[src/rtl/inst_fetch_unit.sv]
// Instruction fetch unit: drives the PC register, issues single-outstanding imem
// reads, and buffers responses in an in-order queue feeding ID. Handles EX redirects.
module inst_fetch_unit #(
  parameter int DATA_W  = 32,
  parameter int QDEPTH  = 2,
  parameter int PC_STEP = 4
) (
  input  logic              clk,
  input  logic              rst,
  input  logic [DATA_W-1:0] pc_in,
  output logic              pc_stall,
  output logic [DATA_W-1:0] new_pc,
  output logic              imem_req_valid,
  output logic [DATA_W-1:0] imem_req_addr,
  input  logic              imem_req_ready,
  input  logic              imem_resp_valid,
  input  logic [DATA_W-1:0] imem_resp_data,
  input  logic              redirect_valid,
  input  logic [DATA_W-1:0] redirect_pc,
  output logic              id_valid,
  output logic [DATA_W-1:0] id_inst,
  output logic [DATA_W-1:0] id_pc,
  input  logic              id_ready
);

  localparam int PTR_W = (QDEPTH > 1) ? $clog2(QDEPTH) : 1;
  localparam int CNT_W = $clog2(QDEPTH) + 1;
  localparam logic [CNT_W-1:0] DEPTH_C = CNT_W'(QDEPTH);

  typedef enum logic [1:0] {
    ST_ISSUE = 2'd0,
    ST_WAIT  = 2'd1,
    ST_DRAIN = 2'd2
  } state_t;

  function automatic logic [DATA_W-1:0] align_pc(input logic [DATA_W-1:0] pc);
    return pc & ~DATA_W'(3);
  endfunction

  function automatic logic [DATA_W-1:0] seq_pc(input logic [DATA_W-1:0] pc);
    return pc + DATA_W'(PC_STEP);
  endfunction

  state_t            state_q, state_d;
  logic              outstanding_q, outstanding_d;
  logic [CNT_W-1:0]  count_q, count_d;
  logic [PTR_W-1:0]  head_q, head_d;
  logic [PTR_W-1:0]  tail_q, tail_d;
  logic [DATA_W-1:0] pend_pc_q;
  logic [DATA_W-1:0] q_inst_q [QDEPTH];
  logic [DATA_W-1:0] q_pc_q   [QDEPTH];

  logic req_fire;
  logic push;
  logic pop;

  // Slots are reserved at issue time: queued entries plus the in-flight one.
  always_comb begin
    imem_req_valid = 1'b0;
    if (!rst && state_q == ST_ISSUE && !redirect_valid &&
        ((count_q + CNT_W'(outstanding_q)) < DEPTH_C)) begin
      imem_req_valid = 1'b1;
    end
  end

  assign imem_req_addr = pc_in;
  assign req_fire      = imem_req_valid & imem_req_ready;
  assign push          = !rst && (state_q == ST_WAIT) && imem_resp_valid && !redirect_valid;
  assign id_valid      = !rst && (count_q != '0);
  assign pop           = id_valid && id_ready && !redirect_valid;
  assign id_inst       = q_inst_q[head_q];
  assign id_pc         = q_pc_q[head_q];

  always_comb begin
    pc_stall = 1'b1;
    new_pc   = pc_in;
    if (rst) begin
      pc_stall = 1'b1;
      new_pc   = '0;
    end else if (redirect_valid) begin
      pc_stall = 1'b0;
      new_pc   = align_pc(redirect_pc);
    end else if (req_fire) begin
      pc_stall = 1'b0;
      new_pc   = seq_pc(pc_in);
    end
  end

  // A redirect while a request is in flight turns its response stale (DRAIN).
  always_comb begin
    state_d       = state_q;
    outstanding_d = outstanding_q;
    case (state_q)
      ST_ISSUE: begin
        if (req_fire) begin
          state_d       = ST_WAIT;
          outstanding_d = 1'b1;
        end
      end
      ST_WAIT: begin
        if (imem_resp_valid) begin
          state_d       = ST_ISSUE;
          outstanding_d = 1'b0;
        end else if (redirect_valid) begin
          state_d = ST_DRAIN;
        end
      end
      ST_DRAIN: begin
        if (imem_resp_valid) begin
          state_d       = ST_ISSUE;
          outstanding_d = 1'b0;
        end
      end
      default: begin
        state_d       = ST_ISSUE;
        outstanding_d = 1'b0;
      end
    endcase
  end

  always_comb begin
    count_d = count_q;
    head_d  = head_q;
    tail_d  = tail_q;
    if (redirect_valid) begin
      count_d = '0;
      head_d  = '0;
      tail_d  = '0;
    end else begin
      if (push) tail_d = tail_q + PTR_W'(1);
      if (pop)  head_d = head_q + PTR_W'(1);
      count_d = count_q + CNT_W'(push) - CNT_W'(pop);
    end
  end

  always_ff @(posedge clk) begin
    if (rst) begin
      state_q       <= ST_ISSUE;
      outstanding_q <= 1'b0;
      count_q       <= '0;
      head_q        <= '0;
      tail_q        <= '0;
    end else begin
      state_q       <= state_d;
      outstanding_q <= outstanding_d;
      count_q       <= count_d;
      head_q        <= head_d;
      tail_q        <= tail_d;
    end
  end

  always_ff @(posedge clk) begin
    if (req_fire) pend_pc_q <= pc_in;
    if (push) begin
      q_pc_q[tail_q]   <= pend_pc_q;
      q_inst_q[tail_q] <= imem_resp_data;
    end
  end

endmodule

[config.mk]
export PLATFORM = asap7
export DESIGN_NAME = inst_fetch_unit
export DESIGN_NICKNAME = d
export VERILOG_FILES = /design/src/rtl/inst_fetch_unit.sv
export SDC_FILE = /design/constraint.sdc
export NUM_CORES = 1
export LEC_CHECK = 0
export BUFFER_PORTS_ARGS = -buffer_cell BUFx2_ASAP7_75t_R
export CAP_MARGIN = 30
export CORE_UTILIZATION = 55
export CORNER = TC
export DETAILED_ROUTE_END_ITERATION = 10
export PLACE_DENSITY_LB_ADDON = 0.2
export SETUP_SLACK_MARGIN = 20.0
export SYNTH_ARGS = -nofsm -noshare
export SYNTH_HDL_FRONTEND = slang
export SYNTH_SLANG_ARGS = --single-unit
[constraint.sdc]
# times in ps, capacitances in fF
create_clock -name clk -period 355 [get_ports clk]
set_input_delay 17.75 -clock clk [delete_from_list [all_inputs] [get_ports clk]]
set_output_delay 17.75 -clock clk [all_outputs]
set_load 10 [all_outputs]
==> flow_metrics.tcl, run 1 <==
set metrics [dict create \
    status "finished with violations" \
    violations "negative setup slack" \
    yosysUniqueCellTypes 33 \
    cpPeakStageDelay_ps 76 \
    cellLeakagePower_nw 160.6 \
    n_antenna_cell 0 \
    grt_max_degree 97 \
    final_hold_viol_count 0 \
    n_fill_cell 1158 \
    dp_hpwl_um 1695 \
    syn_nets 1096 \
    regArea_sq_um 49.02 \
    place.gp.congestion 0.5422 \
    first_iter_violations 147 \
    pin_count 233 \
    final_area_sq_um 164.3 \
    worst-r2r-cell-count 8 \
    syn_inst 994 \
    crit_path_cell_trace "BUFx16f > NAND2x1 > OA21x2 > BUFx2" \
    multi_input_area_sq_um 64.91 \
    criticalPathCategory "flip-flop to output port" \
    timing.fmax_ghz 2.543 \
    relSlewSlack 0.2336 \
    maxSlewViolCount 0 \
    cts_tree "built" \
    setup_viol 66 \
    fp.dieH_um 17.07 \
    via_per_inst 6.443 \
    pre_cts_ws_ps 31.56 \
    ir_drop_uv 4983 \
    hold_depth 4 \
    initial_core_util 0.5606 \
    r2r_end "q_inst_q[0][12]" \
    overflow 0 \
    internal_power_mw 1.182 \
    worstHoldEndpoint "pend_pc_q[16]" \
    crit_arrival_ps 375 \
    critPathLaunchType "flip-flop" \
    cts-root-buf "BUFx4" \
    power_frac_comb 0.342 \
    num_rows 55 \
    finalCriticalPeriod_ps 393.2 \
    worstMarginPinSlew_ps 245.2 \
    syn_area_sq_um 125.0 \
    layout_setup_ws_ps -38.19 \
    vias 9691 \
    cap_violations 0 \
    skew_ps 6.307 \
    setup.worst_path.end_class "output port" \
    die_w_um 17.07 \
    drive_gt1_frac 0.5495 \
    ys_seq_area_frac 0.3920 \
    dpl-instance-area_sq_um 139.4 \
    grt_usage 0.1103 \
    cts_buffers 17 \
    clkSinkCount 168 \
    clock_power_share 0.255 \
    htreeDepth 4 \
    hold_path_startpoint "pc_in[16]" \
    power_switching_uw 652.0 \
    ant_nets 0 \
    first_global_vias 9245 \
    grt_setup_unrepaired "true" \
    dr.pass1.iters 4 \
    io_buffers 230 \
    insertion_delay_ps 85 \
    syn_to_final_growth_pct 31.49 \
    critPathMaxFanout 96 \
    synth_warnings 1 \
    ys_ff_latch 168 \
    wl_um 2644 \
    regToRegStartpoint "state_q[0]" \
    synth-main-ff-cell "DFFHQNx1" \
    coreArea_sq_um 222.9 \
    critPathSlowestCell "DFFHQNx3" \
    clock_path_buffers 2 \
    async_reset_ff_frac 0 \
    fin_crit_sh 1.108 \
    p_seq_frac 0.403 \
    power.total_mw 1.834 \
    crit_family "flip-flops" \
    grt_pass1_wl_um 4255 \
    remaining_drc_errors 0 \
    wl_per_cell_um 1.758 \
    fp.dieArea_sq_um 291.5 \
    r2r_slack_ps 35 \
    power_density_mw_per_mm2 11160 \
    cp_data_required_time_ps 337 \
    syn_avg_cell_area_sq_um 0.1257 \
    final_nets 1483 \
    clkTransAtPathRegs_ps 17 \
    crit_buf_inv 2 \
    hold_class "input pin to flip-flop" \
    p_sw_frac 0.3555 \
]
[through the flow]
stage | std cells | setup TNS (ps) | util | hold slack (ps)
4_1_cts | 1498 | -694.7 | 0.7337 | 0.3529
2_1_floorplan | 994 | 0 | - | 24.84
6_report | 1504 | -1548 | 0.7371 | 4.352
5_1_grt | 1504 | -1034 | 0.7371 | 0.6582
3_3_place_gp | 1254 | 0 | 0.6254 | 43.96
3_5_place_dp | 1254 | 0 | 0.6254 | 44.21
[registers in the layout (all words and copies together), names as in the netlist, named ones only]
name,cells
q_inst_q,64
q_pc_q,64
pend_pc_q,32
count_q,2
state_q,2
head_q,1
outstanding_q,1
tail_q,1
[worst min-delay path: cells and delay by family]
kind | cells | cell delay, ps
compound gates | 1 | 20
buf+inv | 3 | 64
[placed cells by master (no fill, tap or decap), types with 23 or more instances in the layout]
master and count:
BUFx3 23, AOI21x1 36, INVx1 89, NOR2x1 65
NAND2x1 104, OA21x2 142, DFFHQNx1 167, AO21x1 97
BUFx6f 41, AND2x2 74, BUFx2 402
[cell usage after synthesis (all sizes together) (2+ instances only)]
master  number  share of area
DFFHQN     168           0.39
OA21       142           0.12
NAND2      105          0.073
BUF         99          0.060
AO21        97          0.068
INV         89          0.031
AND2        75          0.052
NOR2        66          0.047
AOI21       36          0.034
AND3        21          0.015
AND4        19          0.016
XOR2        16          0.021
OA31        15          0.026
AND5        11          0.013
OR3          7         0.0049
OAI21        5         0.0047
XNOR2        5         0.0064
AOI211       4         0.0056
OR2          4         0.0035
OA211        3         0.0028
NOR3         2         0.0026
[layer usage]
metal,wire length [um],track usage
M7,0,0
M6,0,0
M5,99,0.02855
M4,307,0.04748
M3,1228,0.2174
M2,1008,0.2468
[what timing repair did]
item                                   CTS  global route
endpoints found under the hold margin  102             2
gates cloned                             1             0
setup buffers                            9             4
hold buffers                           202             2
gates resized for setup                107             8
pin swaps                               16             9
setup endpoints to repair               80            76
[how the worst max path moves through the flow]
stage          startpoint          to  slack [ps]  cells past startpoint
2_1_floorplan  count_q[0]  new_pc[29]          49                      6
3_3_place_gp   count_q[0]   new_pc[2]          32                      7
3_5_place_dp   count_q[0]   new_pc[2]          32                      7
4_1_cts        state_q[1]  new_pc[17]         -35                      6
5_1_grt        count_q[0]  new_pc[23]         -43                      7
6_report        flip-flop   id_pc[16]         -38                      4
[power groups by stage]
stage	registers, mW	clock network, mW	logic, mW
detailed placement	0.758	0	0.539
floorplan	0.750	0	0.439
global route	0.743	0.489	0.648
global placement	0.758	0	0.536
finish	0.739	0.468	0.627
CTS	0.739	0.473	0.624
[area by class of cell]
cell class              count  area share
clock buffers              19     0.02218
flip-flops and latches    168      0.2983
repair buffers            467      0.2292
inverters                  89     0.02369
clock inverters            13     0.01216
well taps                 110     0.01952
multi-input cells         638      0.3950
[cells by family after synthesis]
| group | count (synthesis) | share of synthesized area |
|---|---|---|
| and+or+nand+nor | 312 | 0.2288 |
| AOI/OAI and AO/OA | 304 | 0.2596 |
| buffers and inverters | 188 | 0.09123 |
| DFF | 168 | 0.3920 |
| xor gates and xnor gates | 21 | 0.02741 |
| adders and majority gates | 1 | 0.001050 |
No activity file was read; power rests on OpenSTA's default activity.
==> inputs of run 2 (changes only) <==
--- a/config.mk
+++ b/config.mk
@@ -10,7 +10,7 @@
 export CORE_UTILIZATION = 55
 export CORNER = TC
 export DETAILED_ROUTE_END_ITERATION = 10
-export PLACE_DENSITY_LB_ADDON = 0.2
+export PLACE_DENSITY_LB_ADDON = 0.08
 export SETUP_SLACK_MARGIN = 20.0
 export SYNTH_ARGS = -nofsm -noshare
 export SYNTH_HDL_FRONTEND = slang
==> flow_metrics.tcl, run 2 (same netlist as run 1, synthesis figures left out) <==
set metrics [dict create \
    status "finished with violations" \
    violations "negative setup slack" \
    grt_usage 0.1085 \
    pre_cts_ws_ps 19.69 \
    final_util 0.7426 \
    final_nets 1477 \
    relSlewSlack 0.5866 \
    place_inst 1255 \
    die_w_um 17.07 \
    dpl-instance-area_sq_um 139.6 \
    layout_setup_ws_ps -42.80 \
    io_buffers 230 \
    final_common_cell "BUFx2" \
    skew_ps 6.207 \
    wl_per_cell_um 1.743 \
    reg_top3 "q_inst_q (64), q_pc_q (64), pend_pc_q (32)" \
    timing.fmax_ghz 2.514 \
    worst-r2r-cell-count 9 \
    setup.worst_path.end_class "output port" \
    stdcell_count 1498 \
    cp_data_required_time_ps 337 \
    grt_pass1_wl_um 4187 \
    power_density_mw_per_mm2 11950 \
    criticalPathCategory "flip-flop to output port" \
    ir_drop_uv 5569 \
    fp.dieArea_sq_um 291.5 \
    first_global_vias 9172 \
    startpoint "count_q[0]" \
    use_m2 0.2443 \
    tns_ps -1059 \
    hold_path_startpoint "pc_in[16]" \
    cts-root-buf "BUFx4" \
    power.total_mw 1.978 \
    crit_arrival_ps 380 \
    use_m3 0.2127 \
    ant_nets 0 \
    critPathMaxFanout 8 \
    first_iter_violations 197 \
    wl_um 2611 \
    final_cell_mix "BUFx2 (404), DFFHQNx1 (167), OA21x2 (142)" \
    grt_max_degree 69 \
    r2r_end "pend_pc_q[6]" \
    via_per_inst 6.372 \
    hold_class "input pin to flip-flop" \
    dr.pass1.iters 3 \
    pin_count 233 \
    fin_crit_sh 1.121 \
    cts_buffers 17 \
    clock_path_buffers 2 \
    busiest_layer "M2" \
    cap_violations 0 \
    endpoint "new_pc[20]" \
    cellLeakagePower_nw 163.4 \
    cts_tree "built" \
    whs_ps 2.972 \
    r2r_slack_ps 26 \
    globalRoutem4Util 0.04748 \
    htreeDepth 4 \
    grt_setup_unrepaired "true" \
    final_area_sq_um 165.5 \
    regToRegStartpoint "outstanding_q" \
    place.gp.congestion 0.5439 \
    initial_core_util 0.5606 \
    vias 9545 \
    setup_viol 31 \
    finalCriticalPeriod_ps 397.8 \
    overflow 0 \
    coreArea_sq_um 222.9 \
    worstMarginPinSlew_ps 132.3 \
    final_hold_viol_count 0 \
    n_fill_cell 1144 \
    syn_to_final_growth_pct 32.45 \
    fp.dieH_um 17.07 \
    drive_gt1_frac 0.5526 \
    clkTransAtPathRegs_ps 17 \
    insertion_delay_ps 85 \
    maxSlewViolCount 0 \
    dp_hpwl_um 1682 \
    critPathLaunchType "flip-flop" \
    clkSinkCount 168 \
    remaining_drc_errors 0 \
    n_antenna_cell 0 \
    num_rows 55 \
]
==> run 2: cell types whose count changed in the layout (fill, tap and decap cells not counted), moves of 2 or more <==
cell	delta
INVx3	-2
NAND2x1	-2
CKINVDCx5p33	-2
AND5x1	-3
BUFx6f	-9
BUFx2	+2
AND5x2	+3
BUFx24	+6
BUFx12f	+2
BUFx4	+2
INVx6	-2
NAND2x2	+2
==> run 2: report_power, final <==
part	internal [mW]	total, mW	switching, mW	leakage (nW)
Sequential	0.674	0.740	0.0652	37.5
Combinational	0.272	0.623	0.352	115
Clock	0.393	0.615	0.223	10.6
==> run 2: worst min path at each step <==
| stage | depth (start not counted) | endpoint |
|---|---|---|
| global placement | 2 | q_inst_q[0][26] |
| floorplan | 2 | state_q[1] |
| CTS | 4 | pend_pc_q[16] |
| detailed placement | 2 | q_inst_q[0][26] |
| global route | 4 | pend_pc_q[16] |
| finish | 4 | pend_pc_q[16] |
==> run 2: final cells by class <==
| type | instances | area [sq um] | area share |
|---|---|---|---|
| multi-input cells | 638 | 65.62 | 0.3964 |
| flip-flops and latches | 168 | 49.02 | 0.2961 |
| inverters | 89 | 3.893 | 0.02352 |
| repair buffers | 461 | 36.83 | 0.2225 |
| clock inverters | 6 | 0.6269 | 0.003787 |
| well taps | 110 | 3.208 | 0.01938 |
| clock buffers | 26 | 6.342 | 0.03831 |
==> run 2: repair_timing <==
item | in CTS | in global routing
gates cloned | 1 | 1
gates resized for setup | 78 | 25
setup buffers | 7 | 5
endpoints found under the setup margin | 31 | 89
hold endpoints to repair | 102 | 0
pin swaps | 15 | 10
hold buffers | 197 | 0
==> run 2: critical path, cell delays in order, from the launching register on <==
cell	delay (ps)
DFFHQNx1	63
NOR2x2	25
AOI211x1	39
BUFx6f	32
AND4x2	49
AND4x1	39
NOR3x1	18
BUFx6f	27
==> run 2: layer usage <==
layer	up-vias	routed length (um)
M1	3995	-
M2	4921	999
M3	525	1227
M4	104	299
M5	0	85
M6	0	0
M7	-	0
==> inputs of run 3 (changes only) <==
--- a/config.mk
+++ b/config.mk
@@ -9,6 +9,7 @@
 export CAP_MARGIN = 30
 export CORE_UTILIZATION = 55
 export CORNER = TC
+export CTS_BUF_LIST = BUFx4_ASAP7_75t_R BUFx8_ASAP7_75t_R
 export DETAILED_ROUTE_END_ITERATION = 10
 export PLACE_DENSITY_LB_ADDON = 0.08
 export SETUP_SLACK_MARGIN = 20.0
==> constraint.sdc (replaced) <==
# times in ps, capacitances in fF
create_clock -name clk -period 460 [get_ports clk]
set_input_delay 23 -clock clk [delete_from_list [all_inputs] [get_ports clk]]
set_output_delay 23 -clock clk [all_outputs]
set_load 10 [all_outputs]
==> flow_metrics.tcl, run 3 (same netlist as run 1, synthesis figures left out) <==
set metrics [dict create \
    status "complete, no violations" \
    power_switching_uw 477.9 \
    cts_tree "built" \
    dr.pass1.iters 3 \
    power_frac_comb 0.339 \
    clock_path_buffers 2 \
    n_fill_cell 1186 \
    route.m4.wl_um 290 \
    grt_pass1_wl_um 4033 \
    clkSinkCount 168 \
    dpl-instance-area_sq_um 138.9 \
    setup.worst_path.end_class "output port" \
    first_iter_violations 134 \
    reg_top3 "q_inst_q (64), q_pc_q (64), pend_pc_q (32)" \
    fp.dieArea_sq_um 291.5 \
    regToRegStartpoint "state_q[0]" \
    final_cell_mix "BUFx2 (396), DFFHQNx1 (166), OA21x2 (142)" \
    power.total_mw 1.336 \
    drive_gt1_frac 0.5291 \
    r2r_slack_ps 121 \
    hold_path_startpoint "rst" \
    remaining_drc_errors 0 \
    cp_data_required_time_ps 437 \
    place.gp.congestion 0.5311 \
    crit_arrival_ps 395 \
    ir_drop_uv 3444 \
    worstHoldEndpoint "count_q[1]" \
    hold_depth 3 \
    skew_ps 5.966 \
    worstMarginPinSlew_ps 242.4 \
    stdcell_count 1450 \
    fp.dieH_um 17.07 \
    tns_ps 0 \
    coreArea_sq_um 222.9 \
    setup_viol 0 \
    criticalPathCategory "flip-flop to output port" \
    final_area_sq_um 156.2 \
    whs_ps 2.438 \
    worst-r2r-cell-count 7 \
    overflow 0 \
    p_seq_frac 0.425 \
    finalCriticalPeriod_ps 417.7 \
    internal_power_uw 857.8 \
    io_buffers 230 \
    pin_count 233 \
    relSlewSlack 0.2426 \
    power_density_mw_per_mm2 8552 \
    grt_max_degree 67 \
    cts-root-buf "BUFx4" \
    fin_crit_sh 0.9079 \
    final_hold_viol_count 0 \
    first_global_vias 8875 \
    critPathLaunchType "flip-flop" \
    critPathMaxFanout 9 \
    grt_usage 0.1047 \
    maxSlewViolCount 0 \
    htreeDepth 4 \
    num_rows 55 \
    cap_violations 0 \
    initial_core_util 0.5606 \
    r2r_end "q_inst_q[0][21]" \
    n_antenna_cell 0 \
    place_inst 1248 \
    grt_setup_unrepaired "false" \
    via_per_inst 6.397 \
    wl_per_cell_um 1.705 \
    final_nets 1429 \
    drt-m2-wl_um 973 \
    vias 9276 \
    syn_to_final_growth_pct 24.98 \
    ant_nets 0 \
    timing.fmax_ghz 2.394 \
    cellLeakagePower_nw 146.9 \
    dp_hpwl_um 1680 \
    clock_power_share 0.235 \
    insertion_delay_ps 80 \
    dr_wl_m3_um 1110 \
    clkTransAtPathRegs_ps 19 \
    final_common_cell "BUFx2" \
    p_sw_frac 0.3578 \
    hold_class "input pin to flip-flop" \
    die_w_um 17.07 \
    cts_buffers 17 \
    wl_um 2472 \
]
==> run 3: timing repair <==
item                       CTS  global route
pin swaps                    1             0
setup buffers                4             0
hold endpoints to repair   100             1
cloned                       0             0
gates resized for setup      0             1
setup endpoints to repair   23             2
hold buffers               165             1
==> run 3: worst max-delay path: stages (launching register included) <==
cell and delay [ps]:
DFFHQNx2 79, NOR2x2 27, OA21x2 42, AND4x2 52, AND5x1 46, OA31x2 28, BUFx2 37
==> run 3: power by group through the flow <==
| stage | clock (mW) | combinational, mW | sequential (mW) |
|---|---|---|---|
| final | 0.314 | 0.453 | 0.568 |
| after global routing | 0.332 | 0.468 | 0.571 |
| after detailed placement | 0 | 0.415 | 0.584 |
| after global placement | 0 | 0.414 | 0.584 |
| after CTS | 0.319 | 0.454 | 0.568 |
| after floorplan | 0 | 0.339 | 0.579 |
==> run 3: through the flow <==
stage / utilization / setup WS, ps
after floorplan: - / 148.8
after global placement: 0.6231 / 91.43
after detailed placement: 0.6231 / 88.12
after CTS: 0.7003 / 31.64
after global routing: 0.7007 / 31.20
final: 0.7007 / 42.35
==> run 3: per-layer routing <==
layer | part of all wire | global-route usage
M7 | 0 | 0
M6 | 0 | 0
M5 | 0.040 | 0.02756
M4 | 0.12 | 0.04844
M3 | 0.45 | 0.2008
M2 | 0.39 | 0.2374
==> run 3: final cells by class <==
cell class / count / area [sq um] / area share
inverter: 89 / 3.893 / 0.02492
sequential: 168 / 49.03 / 0.3139
multi-input combinational: 638 / 64.59 / 0.4135
timing repair buffer: 413 / 30.65 / 0.1962
clock buffer: 20 / 3.281 / 0.02100
clock inverter: 12 / 1.545 / 0.009894
tap: 110 / 3.208 / 0.02054
==> run 3: how the worst max path moves through the flow <==
stage / to / from / depth (start not counted)
floorplan: new_pc[29] / count_q[0] / 6
global placement: new_pc[31] / count_q[0] / 6
detailed placement: new_pc[31] / count_q[0] / 6
CTS: new_pc[17] / count_q[0] / 6
global route: new_pc[23] / count_q[0] / 6
finish: new_pc[23] / count_q[0] / 6
